<file path="src/rtl/block_spi_master_pkg.sv">
// Shared definitions for the SPI master: FSM state encodings and frame width.
package block_spi_master_pkg;

    localparam int SPI_BITS = 8;

    typedef enum logic [2:0] {
        ST_IDLE     = 3'd0,
        ST_SETUP    = 3'd1,
        ST_SCK_HIGH = 3'd2,
        ST_SCK_LOW  = 3'd3,
        ST_HELD     = 3'd4,
        ST_GUARD    = 3'd5
    } spi_state_t;

endpackage

</file>
<file path="src/rtl/block_spi_master_tick.sv">
// Half-period timer: counts 0..CLK_DIV-1 and wraps, tick is high on the last count.
module block_spi_master_tick #(
    parameter int CLK_DIV = 4
) (
    input  logic clk,
    input  logic rst,
    input  logic clr,
    output logic tick
);

    localparam int CW = (CLK_DIV > 1) ? $clog2(CLK_DIV) : 1;
    localparam logic [CW-1:0] LAST = CW'(CLK_DIV - 1);

    logic [CW-1:0] cnt;

    always_ff @(posedge clk) begin
        if (rst || clr) begin
            cnt <= '0;
        end else if (cnt == LAST) begin
            cnt <= '0;
        end else begin
            cnt <= cnt + CW'(1);
        end
    end

    // With CLK_DIV=1 the counter sits at 0 and tick stays high every cycle.
    assign tick = (cnt == LAST);

endmodule

</file>
<file path="src/rtl/block_spi_master.sv">
// SPI mode-0 master: one byte per start, MSB first, optional chip-select hold between bytes.
module block_spi_master
    import block_spi_master_pkg::*;
#(
    parameter int CLK_DIV = 4
) (
    input  logic       clk,
    input  logic       rst,
    input  logic       start,
    input  logic [7:0] data_in,
    input  logic       hold_cs,
    input  logic       release_cs,
    output logic [7:0] data_out,
    output logic       data_ready,
    output logic       busy,
    output logic       SPI_SCK,
    output logic       SPI_CS,
    output logic       SPI_MOSI,
    input  logic       SPI_MISO
);

    localparam logic [2:0] LAST_BIT = 3'(SPI_BITS - 1);

    spi_state_t state, state_nxt;
    logic [2:0] bit_cnt, bit_cnt_nxt;
    logic [7:0] tx_sh, tx_sh_nxt;
    logic [7:0] rx_sh, rx_sh_nxt;
    logic [7:0] data_out_nxt;
    logic       hold_q, hold_q_nxt;
    logic       sck_nxt, cs_nxt, mosi_nxt, busy_nxt, ready_nxt;
    logic       tick, tick_clr, accept;

    block_spi_master_tick #(.CLK_DIV(CLK_DIV)) u_tick (
        .clk  (clk),
        .rst  (rst),
        .clr  (tick_clr),
        .tick (tick)
    );

    always_ff @(posedge clk) begin
        if (rst) begin
            state      <= ST_IDLE;
            bit_cnt    <= '0;
            tx_sh      <= '0;
            rx_sh      <= '0;
            hold_q     <= 1'b0;
            data_out   <= 8'h00;
            data_ready <= 1'b0;
            busy       <= 1'b0;
            SPI_SCK    <= 1'b0;
            SPI_CS     <= 1'b1;
            SPI_MOSI   <= 1'b0;
        end else begin
            state      <= state_nxt;
            bit_cnt    <= bit_cnt_nxt;
            tx_sh      <= tx_sh_nxt;
            rx_sh      <= rx_sh_nxt;
            hold_q     <= hold_q_nxt;
            data_out   <= data_out_nxt;
            data_ready <= ready_nxt;
            busy       <= busy_nxt;
            SPI_SCK    <= sck_nxt;
            SPI_CS     <= cs_nxt;
            SPI_MOSI   <= mosi_nxt;
        end
    end

    // A new byte may start from IDLE or from HELD; start outranks release in HELD.
    assign accept = start && !busy && (state == ST_IDLE || state == ST_HELD);

    always_comb begin
        state_nxt    = state;
        bit_cnt_nxt  = bit_cnt;
        tx_sh_nxt    = tx_sh;
        rx_sh_nxt    = rx_sh;
        hold_q_nxt   = hold_q;
        data_out_nxt = data_out;
        ready_nxt    = 1'b0;
        busy_nxt     = busy;
        sck_nxt      = SPI_SCK;
        cs_nxt       = SPI_CS;
        mosi_nxt     = SPI_MOSI;
        tick_clr     = 1'b0;

        if (accept) begin
            state_nxt   = ST_SETUP;
            bit_cnt_nxt = '0;
            tx_sh_nxt   = data_in;
            hold_q_nxt  = hold_cs;
            mosi_nxt    = data_in[7];
            cs_nxt      = 1'b0;
            sck_nxt     = 1'b0;
            busy_nxt    = 1'b1;
            tick_clr    = 1'b1;
        end else begin
            case (state)
                ST_SETUP, ST_SCK_LOW: begin
                    if (tick) begin
                        state_nxt = ST_SCK_HIGH;
                        sck_nxt   = 1'b1;
                        rx_sh_nxt = {rx_sh[6:0], SPI_MISO};
                    end
                end
                ST_SCK_HIGH: begin
                    if (tick) begin
                        sck_nxt = 1'b0;
                        if (bit_cnt == LAST_BIT) begin
                            data_out_nxt = rx_sh;
                            ready_nxt    = 1'b1;
                            mosi_nxt     = 1'b0;
                            if (hold_q) begin
                                state_nxt = ST_HELD;
                                busy_nxt  = 1'b0;
                            end else begin
                                state_nxt = ST_GUARD;
                                cs_nxt    = 1'b1;
                            end
                        end else begin
                            state_nxt   = ST_SCK_LOW;
                            bit_cnt_nxt = bit_cnt + 3'd1;
                            tx_sh_nxt   = {tx_sh[6:0], 1'b0};
                            mosi_nxt    = tx_sh[6];
                        end
                    end
                end
                ST_HELD: begin
                    if (release_cs) begin
                        state_nxt = ST_GUARD;
                        cs_nxt    = 1'b1;
                        busy_nxt  = 1'b1;
                        tick_clr  = 1'b1;
                    end
                end
                ST_GUARD: begin
                    if (tick) begin
                        state_nxt = ST_IDLE;
                        busy_nxt  = 1'b0;
                    end
                end
                default: ;
            endcase
        end
    end

endmodule

</file>
<file path="config.mk">
export PLATFORM = asap7
export DESIGN_NAME = block_spi_master
export DESIGN_NICKNAME = d
export VERILOG_FILES = /design/src/rtl/block_spi_master_pkg.sv /design/src/rtl/block_spi_master_tick.sv /design/src/rtl/block_spi_master.sv
export SDC_FILE = /design/constraint.sdc
export NUM_CORES = 1
export LEC_CHECK = 0
export ABC_AREA = 0
export BUFFER_PORTS_ARGS = -buffer_cell BUFx4_ASAP7_75t_R
export CAP_MARGIN = 40
export CORE_UTILIZATION = 52
export CORNER = TC
export CTS_BUF_LIST = BUFx8_ASAP7_75t_R BUFx16f_ASAP7_75t_R
export DETAILED_ROUTE_END_ITERATION = 16
export GPL_ROUTABILITY_DRIVEN = 0
export PLACE_DENSITY = 0.76
export SLEW_MARGIN = 20
export SYNTH_ARGS = -nofsm -noshare
export SYNTH_HDL_FRONTEND = slang
export SYNTH_SLANG_ARGS = --single-unit
</file>
<file path="constraint.sdc">
# times in ps, capacitances in fF
create_clock -name clk -period 220 [get_ports clk]
set_input_delay 44 -clock clk [delete_from_list [all_inputs] [get_ports clk]]
set_output_delay 44 -clock clk [all_outputs]
set_load 2 [all_outputs]
</file>
<file path="asap7_excerpts/config.mk">
# From asap7/config.mk (excerpt)
# A value set with ?= is a default, which the design's own settings replace.
export DONT_USE_CELLS          = *x1p*_ASAP7* *xp*_ASAP7*
export DONT_USE_CELLS          += SDF* ICG*
export IO_PLACER_H             ?= M4
export IO_PLACER_V             ?= M5
export MIN_ROUTING_LAYER       ?= M2
export MIN_CLK_ROUTING_LAYER   ?= M4
export MAX_ROUTING_LAYER       ?= M7
</file>
<file path="asap7_excerpts/tech.lef">
# From asap7/lef/asap7_tech_1x_201209.lef (excerpt)
LAYER M1
  TYPE ROUTING ;
  DIRECTION VERTICAL ;
  PITCH 0.036 ;
  WIDTH 0.018 ;
END M1
LAYER M2
  TYPE ROUTING ;
  DIRECTION HORIZONTAL ;
  WIDTH 0.018 ;
  PITCH 0.045 0.036 ;
END M2
LAYER M3
  TYPE ROUTING ;
  DIRECTION VERTICAL ;
  PITCH 0.036 ;
  WIDTH 0.018 ;
END M3
LAYER M4
  TYPE ROUTING ;
  DIRECTION HORIZONTAL ;
  PITCH 0.048 ;
  WIDTH 0.024 ;
END M4
LAYER M5
  TYPE ROUTING ;
  DIRECTION VERTICAL ;
  PITCH 0.048 ;
  WIDTH 0.024 ;
END M5
LAYER M6
  TYPE ROUTING ;
  DIRECTION HORIZONTAL ;
  PITCH 0.064 ;
  WIDTH 0.032 ;
END M6
LAYER M7
  TYPE ROUTING ;
  DIRECTION VERTICAL ;
  PITCH 0.064 ;
  WIDTH 0.032 ;
  TYPE ROUTING ;
  DIRECTION VERTICAL ;
END M7
# From asap7/lef/asap7sc7p5t_28_R_1x_220121a.lef (excerpt)
SITE asap7sc7p5t
  CLASS CORE ;
  SIZE 0.054 BY 0.270 ;
END asap7sc7p5t
</file>
<file path="asap7_excerpts/setRC.tcl">
# From asap7/setRC.tcl (excerpt)
# Resistance in kohm and capacitance in fF, per um of wire. Final timing uses extracted values instead.
set_layer_rc -layer M2 -resistance 4.62311E-02 -capacitance 1.84542E-01
set_layer_rc -layer M3 -resistance 3.63251E-02 -capacitance 1.53955E-01
set_layer_rc -layer M4 -resistance 2.03083E-02 -capacitance 1.89434E-01
set_layer_rc -layer M5 -resistance 1.93005E-02 -capacitance 1.71593E-01
set_layer_rc -layer M6 -resistance 1.18619E-02 -capacitance 1.76146E-01
set_layer_rc -layer M7 -resistance 1.25311E-02 -capacitance 1.47030E-01
set_wire_rc -signal -resistance 3.23151E-02 -capacitance 1.73323E-01
set_wire_rc -clock -resistance 5.13971E-02 -capacitance 1.44549E-01
</file>
<file path="asap7_excerpts/cells.lib">
/* An excerpt, not the whole library; the values are those that the flow read. It holds, for a
   selection of cell families, the type with the most total area after synthesis of run 1. Some
   cells of the worst setup path after synthesis of run 1 are included. Some of that path's arcs
   have their delay table, in full. All files have the units and conditions of the first. Everything
   else is left out. */
/* asap7/lib/NLDM/asap7sc7p5t_AO_RVT_TT_nldm_211120.lib.gz */
library (asap7sc7p5t_AO_RVT_TT_nldm_211120) {
  delay_model : table_lookup;
  capacitive_load_unit (1,ff);
  leakage_power_unit : "1pW";
  time_unit : "1ps";
  voltage_unit : "1V";
  nom_temperature : 25;
  nom_voltage : 0.7;
  operating_conditions (PVT_0P7V_25C) {
    process : 1;
    temperature : 25;
    voltage : 0.7;
  }
  lu_table_template (delay_template_7x7_x1) {
    variable_1 : input_net_transition;
    variable_2 : total_output_net_capacitance;
  }
  cell (AOI21x1_ASAP7_75t_R) {
    area : 0.11664;
    pin (Y) {
      direction : output;
      function : "(!A1 * !B) + (!A2 * !B)";
      timing () {
        related_pin : "A2";
        timing_sense : negative_unate;
        timing_type : combinational;
        cell_rise (delay_template_7x7_x1) {
          index_1 ("5, 10, 20, 40, 80, 160, 320");
          index_2 ("0.36, 0.72, 1.44, 2.88, 5.76, 11.52, 23.04");
          values ( \
            "8.81627, 10.2534, 13.0825, 18.6841, 29.846, 52.1161, 96.6249", \
            "10.205, 11.6247, 14.4887, 20.0967, 31.2791, 53.5571, 98.0454", \
            "12.4691, 14.1163, 17.1697, 22.8172, 33.9947, 56.2696, 100.784", \
            "15.6743, 17.6764, 21.3561, 27.8388, 39.3208, 61.6117, 106.311", \
            "20.0445, 22.7222, 27.3163, 35.4464, 48.9634, 72.4076, 117.14", \
            "26.1347, 29.6034, 35.6474, 46.218, 63.007, 91.2883, 138.723", \
            "35.3782, 39.8761, 47.9934, 61.3944, 83.2175, 118.549, 175.997" \
          );
        }
      }
    }
    pin (A1) {
      direction : input;
      capacitance : 1.11252;
    }
    pin (A2) {
      direction : input;
      capacitance : 0.963289;
    }
    pin (B) {
      direction : input;
      capacitance : 1.13437;
    }
  }
}
/* asap7/lib/NLDM/asap7sc7p5t_INVBUF_RVT_TT_nldm_220122.lib.gz */
library (asap7sc7p5t_INVBUF_RVT_TT_nldm_211120) {
  cell (INVx1_ASAP7_75t_R) {
    area : 0.04374;
    leakage_power () {
      value : 51.1588;
    }
    pin (Y) {
      direction : output;
      function : "!A";
    }
    pin (A) {
      direction : input;
      capacitance : 0.619928;
    }
  }
}
/* asap7/lib/NLDM/asap7sc7p5t_OA_RVT_TT_nldm_211120.lib.gz */
library (asap7sc7p5t_OA_RVT_TT_nldm_211120) {
  cell (OA211x2_ASAP7_75t_R) {
    area : 0.11664;
    leakage_power () {
      value : 158.446;
    }
    pin (Y) {
      direction : output;
      function : "(A1 * B * C) + (A2 * B * C)";
    }
    pin (A1) {
      direction : input;
      capacitance : 0.488092;
    }
    pin (A2) {
      direction : input;
      capacitance : 0.516908;
    }
    pin (B) {
      direction : input;
      capacitance : 0.393812;
    }
    pin (C) {
      direction : input;
      capacitance : 0.404454;
    }
  }
}
/* asap7/lib/NLDM/asap7sc7p5t_SEQ_RVT_TT_nldm_220123.lib */
library (asap7sc7p5t_SEQ_RVT_TT_nldm_220123) {
  lu_table_template (delay_template_7x7) {
    variable_1 : input_net_transition;
    variable_2 : total_output_net_capacitance;
  }
  cell (DFFHQNx1_ASAP7_75t_R) {
    area : 0.2916;
    leakage_power () {
      value : 229.737;
    }
    pin (QN) {
      direction : output;
      function : "IQN";
      timing () {
        related_pin : "CLK";
        timing_sense : non_unate;
        timing_type : rising_edge;
        cell_fall (delay_template_7x7) {
          index_1 ("5, 10, 20, 40, 80, 160, 320");
          index_2 ("0.72, 1.44, 2.88, 5.76, 11.52, 23.04, 46.08");
          values ( \
            "45.3965, 50.6291, 58.9449, 71.3712, 92.0028, 130.155, 205.035", \
            "47.1353, 52.3665, 60.6831, 73.1098, 93.7363, 131.906, 206.78", \
            "50.4067, 55.6394, 63.9543, 76.3841, 97.0178, 135.181, 210.049", \
            "56.0443, 61.2689, 69.5821, 82.014, 102.663, 140.816, 215.688", \
            "63.7522, 69.0054, 77.3232, 89.7627, 110.403, 148.556, 223.446", \
            "74.2208, 79.4393, 87.7537, 100.194, 120.85, 159.017, 233.905", \
            "88.24, 93.4425, 101.744, 114.199, 134.848, 173.039, 247.907" \
          );
        }
      }
    }
    pin (CLK) {
      direction : input;
      capacitance : 0.474736;
    }
    pin (D) {
      direction : input;
      capacitance : 0.558822;
    }
    ff (IQN,IQNN) {
      clocked_on : "CLK";
      next_state : "!D";
    }
  }
}
/* asap7/lib/NLDM/asap7sc7p5t_SIMPLE_RVT_TT_nldm_211120.lib.gz */
library (asap7sc7p5t_SIMPLE_RVT_TT_nldm_211120) {
  cell (AND2x2_ASAP7_75t_R) {
    area : 0.08748;
    leakage_power () {
      value : 149.786;
    }
    pin (Y) {
      direction : output;
      function : "(A * B)";
    }
    pin (A) {
      direction : input;
      capacitance : 0.483326;
    }
    pin (B) {
      direction : input;
      capacitance : 0.526322;
    }
  }
  cell (NAND2x1_ASAP7_75t_R) {
    area : 0.08748;
    leakage_power () {
      value : 91.2355;
    }
    pin (Y) {
      direction : output;
      function : "(!A) + (!B)";
    }
    pin (A) {
      direction : input;
      capacitance : 0.990183;
    }
    pin (B) {
      direction : input;
      capacitance : 0.990331;
    }
  }
}
</file>
Use of the excerpt's cells after synthesis of run 1
Instances and area
  DFFHQNx1: count 37, area of all instances 10.789 sq um
  OA211x2: count 21, area of all instances 2.449 sq um
  NAND2x1: count 22, area of all instances 1.925 sq um
  INVx1: count 25, area of all instances 1.094 sq um
  AND2x2: count 11, area of all instances 0.962 sq um
  AOI21x1: count 8, area of all instances 0.933 sq um
  other types (27): count 73, area of all instances 7.786 sq um
  total: count 197, area of all instances 25.938 sq um

Cell delays on the worst setup path before layout of run 1
Ideal clock, no wire load.
Start of the path
  path kind: register to register
  clock arrival at the launching flip-flop: 0.0 ps
Arc by arc
  DFFHQNx1: timing arc CLK -> QN, transitions rise -> fall, slew at the input 0.0 ps, fanout 4, load 4.46 fF, arc delay 64.0 ps, arrival at the output 64.0 ps
  OR2x6: timing arc A -> Y, transitions fall -> fall, slew at the input 44.9 ps, fanout 6, load 3.23 fF, arc delay 37.7 ps, arrival at the output 101.7 ps
  OR5x1: timing arc D -> Y, transitions fall -> fall, slew at the input 12.5 ps, fanout 9, load 4.12 fF, arc delay 63.2 ps, arrival at the output 165.0 ps
  OR3x1: timing arc C -> Y, transitions fall -> fall, slew at the input 39.5 ps, fanout 2, load 1.50 fF, arc delay 38.6 ps, arrival at the output 203.6 ps
  AOI21x1: timing arc A2 -> Y, transitions fall -> rise, slew at the input 17.9 ps, fanout 1, load 0.56 fF, arc delay 12.9 ps, arrival at the output 216.5 ps
End of the path
  arrival: 216.5 ps
  required time: 199.0 ps
  setup slack: -17.5 ps

==> results.ini, run 1 <==
[timing]
hold_viol = 0
worst_slack_ps = -3.74
slew_viol_final = 0
max_freq_mhz = 4470
setup_viol = 7
period_share_pct = 102
maxSlewHeadroom_pct = 79.1
worst_pin_slew_ps = 67.0
final.setup.tns_ps = -12.4
period_minus_slack_ps = 224
rsz0062_at_grt = yes
skew_ps = 2.05
fin_hold_ws_ps = 26.8

[global_routing]
grt-ovfl-total = 0
grt_max_degree = 19
grt_pass1_wl_um = 790
grt_pass1_vias = 1798
track_usage_pct = 7.60

[clock_tree]
cts_buffers = 5
cts.path.max_buffers = 2
clk_latency_ps = 47
ctsHoldBuffers = 0
worst_setup_hold_path_clk_slew_ps = 15
cts_tree = done
htreeDepth = 2
cts_root_buf = BUFx8
cts.sinks = 37

[place]
io_buffers = 26
dpl.hpwl_um = 347

[synth]
yosys-top-cells-count = DFFHQNx1 (37), INVx1 (25), NAND2x1 (22)
ys_seq_area_share_pct = 41.6
avgSynthCellArea_um2 = 0.132
synthTopCellsByArea = DFFHQNx1 (42%), OA211x2 (9.4%), NAND2x1 (7.4%)
ys.flop_type = DFFHQNx1
yosysMostFrequentCell = DFFHQNx1
netlist_area_um2 = 25.9
synth-seq-cells = 37
synth_cells = 197
synthArstFlopShare_pct = 0
yosysTopAreaCell = DFFHQNx1
synth_top_area_share_pct = 41.6
ys_warn_count = 1
synthesis.nets = 211
synth_cell_types = 33

[pwr]
leakagePower_nw = 34.6
power_density_mw_per_mm2 = 13600
vdd_ir_drop_max_uv = 3300
p_total_w = 0.000448

[setup_path]
cp_cell_sequence = BUFx3 > NOR2x2 > BUFx6f > AND3x1 > OR5x1 > OA211x2
start_kind = flip-flop
max_stage_delay_ps = 57
arrival_ps = 266
reg2reg_depth = 6
r2r_setup_slack_ps = -4
crit_buf_inv = 2
worstSetupPathType = flip-flop to flip-flop
path_delay_family = simple AND/OR/NAND/NOR gates
required_ps = 262
end_kind = flip-flop
worstReg2RegEnd = state[0]
cp_max_fo = 5
reg2reg_from = u_tick.cnt[0]
crit_slowest_cell = DFFHQNx1

[detailed_routing]
postRouteAntennaNets = 0
vias = 1980
wl_m4_um = 49
routed_wl_um = 493
routed_via_density = 6.67
wl_m2_um = 193
wire_per_inst_um = 1.66
drtIter0Drc = 46
drt_pass1_iterations = 4
drc_errors = 0
wl_m3_um = 232

[floorplan]
die_area_um2 = 82.1
ios = 27
initial_core_util_pct = 54.7
dieWidth_um = 9.06
die_height_um = 9.06
row_count = 25
coreArea_um2 = 47.4

[layout]
nets = 260
syn2layout_area_growth_pct = 27.3
antenna_cells = 0
drive_gt1_share_pct = 44.1

[job]
cap_viol_max_count = 0

[run_status]
violations = setup timing
outcome = complete, but fails checks

[worst_hold_path]
hold_class = input pin to flip-flop
min_to = tx_sh[5]
worstHoldStart = rst
min_delay_path_depth = 2

[logic make-up after synthesis]
| group | synth area share, % |
|---|---|
| simple gates | 27.9 |
| compound gates | 20.9 |
| buf+inv | 8.99 |
| flops | 41.6 |
| xor+xnor | 0.618 |
[registers in the layout, summed over array words and instances (netlist names), 2 cells and up]
signal and flops:
state 3, bit_cnt 3, data_out 8, rx_sh 8
tx_sh 7, u_tick.cnt 2
[layout by cell type (no fill, tap or decap), drive strengths merged]
| cell type | n |
|---|---|
| BUF | 58 |
| DFFHQN | 37 |
| INV | 29 |
| NAND2 | 22 |
| OA211 | 21 |
| AND2 | 11 |
| OR3 | 11 |
| AND3 | 10 |
| AOI21 | 8 |
| AO221 | 6 |
| AO21 | 5 |
| AND4 | 5 |
| OR4 | 4 |
| OR2 | 4 |
| NOR2 | 4 |
| OR5 | 3 |
| OA21 | 2 |
| AND5 | 2 |
| NOR3 | 1 |
| AO22 | 1 |
| AOI211 | 1 |
| OA31 | 1 |
| XOR2 | 1 |
[cell type report]
type | instances | area (µm²)
Fill cell | 246 | 14.4
Clock inverter | 2 | 0.117
Sequential cell | 37 | 10.8
Inverter | 27 | 1.27
Multi-Input combinational cell | 123 | 13.1
Timing Repair Buffer | 52 | 5.21
Tap cell | 50 | 1.46
Clock buffer | 6 | 1.05
[layer usage]
layer	vias to the layer above	track usage [%]	part of all wire (%)
M7	-	0	0
M6	0	0	0
M3	125	14.9	47
M2	1047	17.2	39
M5	0	2.16	3.4
M1	787	-	-
M4	21	2.59	9.9
[repair_timing]
action / 4_1_cts / 5_1_grt
setup buffers: 5 / 1
resized for setup: 6 / 2
cloned: 1 / 2
pin swaps: 6 / 15
setup endpoints to repair: 19 / 18
[how the worst max path moves through the flow]
stage	from	to	slack, ps	depth (start not counted)
finish	u_tick.cnt[0]	state[0]	-4	6
global route	u_tick.cnt[0]	state[0]	-8	6
CTS	u_tick.cnt[1]	state[0]	-1	6
detailed placement	bit_cnt[2]	bit_cnt[2]	-23	4
global placement	bit_cnt[2]	bit_cnt[2]	-15	4
floorplan	bit_cnt[1]	bit_cnt[2]	-8	4
[power by group]
part | switching [W] | internal, W | leakage, nW
registers | 0.00000585 | 0.000212 | 8.23
logic | 0.0000307 | 0.0000362 | 24.9
clock network | 0.0000685 | 0.0000951 | 1.53
[through the flow]
stage | setup WS, ps | util, % | std cells | cell area (µm²)
3_5_place_dp | -23.5 | 64.9 | 280 | 30.8
6_report | -3.74 | 69.7 | 297 | 33.0
3_3_place_gp | -14.7 | 64.9 | 280 | 30.8
2_1_floorplan | -8.03 | - | 197 | 25.9
5_1_grt | -7.87 | 69.7 | 297 | 33.0
4_1_cts | -1.12 | 69.0 | 294 | 32.7
[worst register-to-register path, stage delays in order (launching register included)]
cell      delay [ps]
DFFHQNx1          57
BUFx3             25
NOR2x2            17
BUFx6f            23
AND3x1            16
OR5x1             45
OA211x2           36
Note: power is estimated with default switching activity, not from simulation.
==> run 2: changes to the inputs <==
--- a/config.mk
+++ b/config.mk
@@ -8,11 +8,14 @@
 export ABC_AREA = 0
 export BUFFER_PORTS_ARGS = -buffer_cell BUFx4_ASAP7_75t_R
 export CAP_MARGIN = 40
-export CORE_UTILIZATION = 52
+export CELL_PAD_IN_SITES_DETAIL_PLACEMENT = 0
+export CELL_PAD_IN_SITES_GLOBAL_PLACEMENT = 2
+export CORE_UTILIZATION = 34
 export CORNER = TC
 export CTS_BUF_LIST = BUFx8_ASAP7_75t_R BUFx16f_ASAP7_75t_R
 export DETAILED_ROUTE_END_ITERATION = 16
 export GPL_ROUTABILITY_DRIVEN = 0
+export HOLD_SLACK_MARGIN = 12.0
 export PLACE_DENSITY = 0.76
 export SLEW_MARGIN = 20
 export SYNTH_ARGS = -nofsm -noshare
==> run 2 against run 1 <==
- the flow still finishes with violations (setup timing)
- non-clock buffer count grew 6
- critical path depth unchanged
- hold slack worse by 5.3 ps
- clock skew grew 0.73 ps
- cell area up 3.6%
- sequential share of layout area down 1.1 points
- die area grew 40%
- sequential cell count is the same
- global-route usage shrank 2.1 points
- largest cell class unchanged
- clock-buffer cell count increased by 1
==> results.ini, run 2 (synthesis results as in run 1) <==
[worst_hold_path]
min_delay_path_depth = 2  ; unchanged
hold_class = input pin to flip-flop  ; unchanged

[clock_tree]
cts.path.max_buffers = 2  ; unchanged
cts_buffers = 5  ; unchanged
cts_tree = done  ; unchanged
clk_latency_ps = 48  ; was 47 ps
cts.sinks = 37  ; unchanged
htreeDepth = 2  ; unchanged
ctsHoldBuffers = 0  ; unchanged
cts_root_buf = BUFx8  ; unchanged
worst_setup_hold_path_clk_slew_ps = 16  ; was 15 ps

[layout]
antenna_cells = 0  ; unchanged
syn2layout_area_growth_pct = 31.9  ; was 27.3%
nets = 264  ; was 260
fin_cells = 315  ; was 297
final_common_cell = DFFHQNx1  ; unchanged
top_regs = data_out: 8 flops, rx_sh: 8 flops, tx_sh: 7 flops  ; unchanged
finalCoreUtilization_pct = 45.5  ; was 69.7%
drive_gt1_share_pct = 46.6  ; was 44.1%
nFillCells = 406  ; was 246
final_cell_mix = DFFHQNx1 (36), BUFx4 (26), INVx1 (25)  ; was DFFHQNx1 (36), INVx1 (26), BUFx4 (26)

[floorplan]
coreArea_um2 = 75.1  ; was 47.4 µm²
ios = 27  ; unchanged
initial_core_util_pct = 34.5  ; was 54.7%
die_height_um = 10.7  ; was 9.06 µm
die_area_um2 = 115  ; was 82.1 µm²
dieWidth_um = 10.7  ; was 9.06 µm
row_count = 32  ; was 25

[pwr]
switching_share_pct = 22.5  ; was 23.4%
p_clk_share_pct = 40.6  ; was 36.5%
power_switching_w = 0.000110  ; was 0.000105 W
pwr-share-seq_pct = 44.6  ; was 48.6%
leakagePower_nw = 36.3  ; was 34.6 nW
p_int_w = 0.000378  ; was 0.000343 W
vdd_ir_drop_max_uv = 3800  ; was 3300 µV
power_density_mw_per_mm2 = 14300  ; was 13600 mW/mm²
p_comb_share_pct = 14.8  ; was 14.9%

[setup_path]
required_ps = 263  ; was 262 ps
crit_slowest_cell = DFFHQNx1  ; unchanged
path_delay_family = simple AND/OR/NAND/NOR gates  ; unchanged
crit_buf_inv = 2  ; unchanged
cp_max_fo = 7  ; was 5
reg2reg_depth = 6  ; unchanged
start_kind = flip-flop  ; unchanged
cp.depth = 6  ; unchanged
cp_cell_sequence = BUFx3 > NOR2x2 > AND5x2 > BUFx6f > NAND2x1 > OA211x2  ; was BUFx3 > NOR2x2 > BUFx6f > AND3x1 > OR5x1 > OA211x2
end_kind = flip-flop  ; unchanged
arrival_ps = 268  ; was 266 ps
worstSetupPathType = flip-flop to flip-flop  ; unchanged
max_stage_delay_ps = 60  ; was 57 ps

[timing]
skew_ps = 2.78  ; was 2.05 ps
rsz0062_at_grt = yes  ; unchanged
period_minus_slack_ps = 224  ; about the same
max_freq_mhz = 4450  ; was 4470 MHz
worst_slack_ps = -4.47  ; was -3.74 ps
period_share_pct = 102  ; about the same
slew_viol_final = 0  ; unchanged
setup_viol = 17  ; was 7
maxSlewHeadroom_pct = 77.9  ; was 79.1%
worst_pin_slew_ps = 70.6  ; was 67.0 ps
final.setup.tns_ps = -34.2  ; was -12.4 ps
hold_viol = 0  ; unchanged

[global_routing]
grt-ovfl-total = 0  ; unchanged
grt_max_degree = 19  ; unchanged
grt_pass1_vias = 1794  ; was 1798
grt_pass1_wl_um = 800  ; was 790 µm
track_usage_pct = 5.54  ; was 7.60%

[run_status]
outcome = complete, but fails checks  ; unchanged
violations = setup timing  ; unchanged

[detailed_routing]
drc_errors = 0  ; unchanged
routed_via_density = 6.04  ; was 6.67
drtIter0Drc = 96  ; was 46
vias = 1903  ; was 1980
postRouteAntennaNets = 0  ; unchanged
routed_wl_um = 493  ; unchanged
wire_per_inst_um = 1.57  ; was 1.66 µm
drt_pass1_iterations = 4  ; unchanged

[job]
cap_viol_max_count = 0  ; unchanged

[place]
dpl.hpwl_um = 355  ; was 347 µm
dpl.cell_count = 299  ; was 280
io_buffers = 26  ; unchanged

run 2: worst paths after layout:
kind / start / to / slack, ps
worst max-delay path: u_tick.cnt[0] / data_out[0] / -4
worst min-delay path: rst / tx_sh[3] / 22
worst max register to register: u_tick.cnt[0] / data_out[0] / -4
worst min register to register: data_out[4] / data_out[4] / 75
run 2: per-layer routing:
| layer | global-route usage, % | vias up | wire length (µm) |
|---|---|---|---|
| M1 | - | 789 | - |
| M2 | 13.0 | 1020 | 211 |
| M3 | 10.5 | 71 | 233 |
| M4 | 1.72 | 23 | 31 |
| M5 | 1.86 | 0 | 17 |
| M6 | 0 | 0 | 0 |
| M7 | 0 | - | 0 |
run 2: power by group through the flow:
stage / registers, W / logic, W / clock network (W)
after floorplan: 0.000223 / 0.0000442 / 0
after global placement: 0.000224 / 0.0000660 / 0
after detailed placement: 0.000224 / 0.0000662 / 0
after CTS: 0.000217 / 0.0000670 / 0.000200
after global routing: 0.000218 / 0.0000759 / 0.000207
final: 0.000217 / 0.0000723 / 0.000198
run 2: layout make-up:
cell class                 instances  area [µm²]  area share (%)
multi-input combinational        121        12.9            37.8
sequential                        37        10.8            31.6
timing repair buffer              58        5.90            17.3
tap                               64        1.87            5.46
clock buffer                       7        1.37            4.01
inverter                          27        1.27            3.71
clock inverter                     1      0.0729           0.213
run 2: worst reg2reg max path, stage by stage, from the launching register on:
cell	delay, ps
DFFHQNx1	60
BUFx3	27
NOR2x2	18
AND5x2	44
BUFx6f	25
NAND2x1	10
OA211x2	35
run 2: what timing repair did:
item / 4_1_cts / 5_1_grt
gates cloned: 0 / 1
endpoints found under the hold margin: 0 / 0
setup endpoints to repair: 20 / 23
setup buffers: 1 / 7
gates resized for setup: 5 / 2
pin swaps: 6 / 5
run 2: per-stage QoR:
step                      setup slack [ps]  hold slack (ps)  cell area, µm²  total power, W
after CTS                            -5.19             20.6            33.4        0.000485
after global placement               -14.9             73.0            31.8        0.000290
final                                -4.47             21.5            34.2        0.000488
after detailed placement             -16.4             72.8            31.8        0.000290
after global routing                 -9.07             20.8            34.2        0.000500
after floorplan                      -8.03             53.5            25.9        0.000268
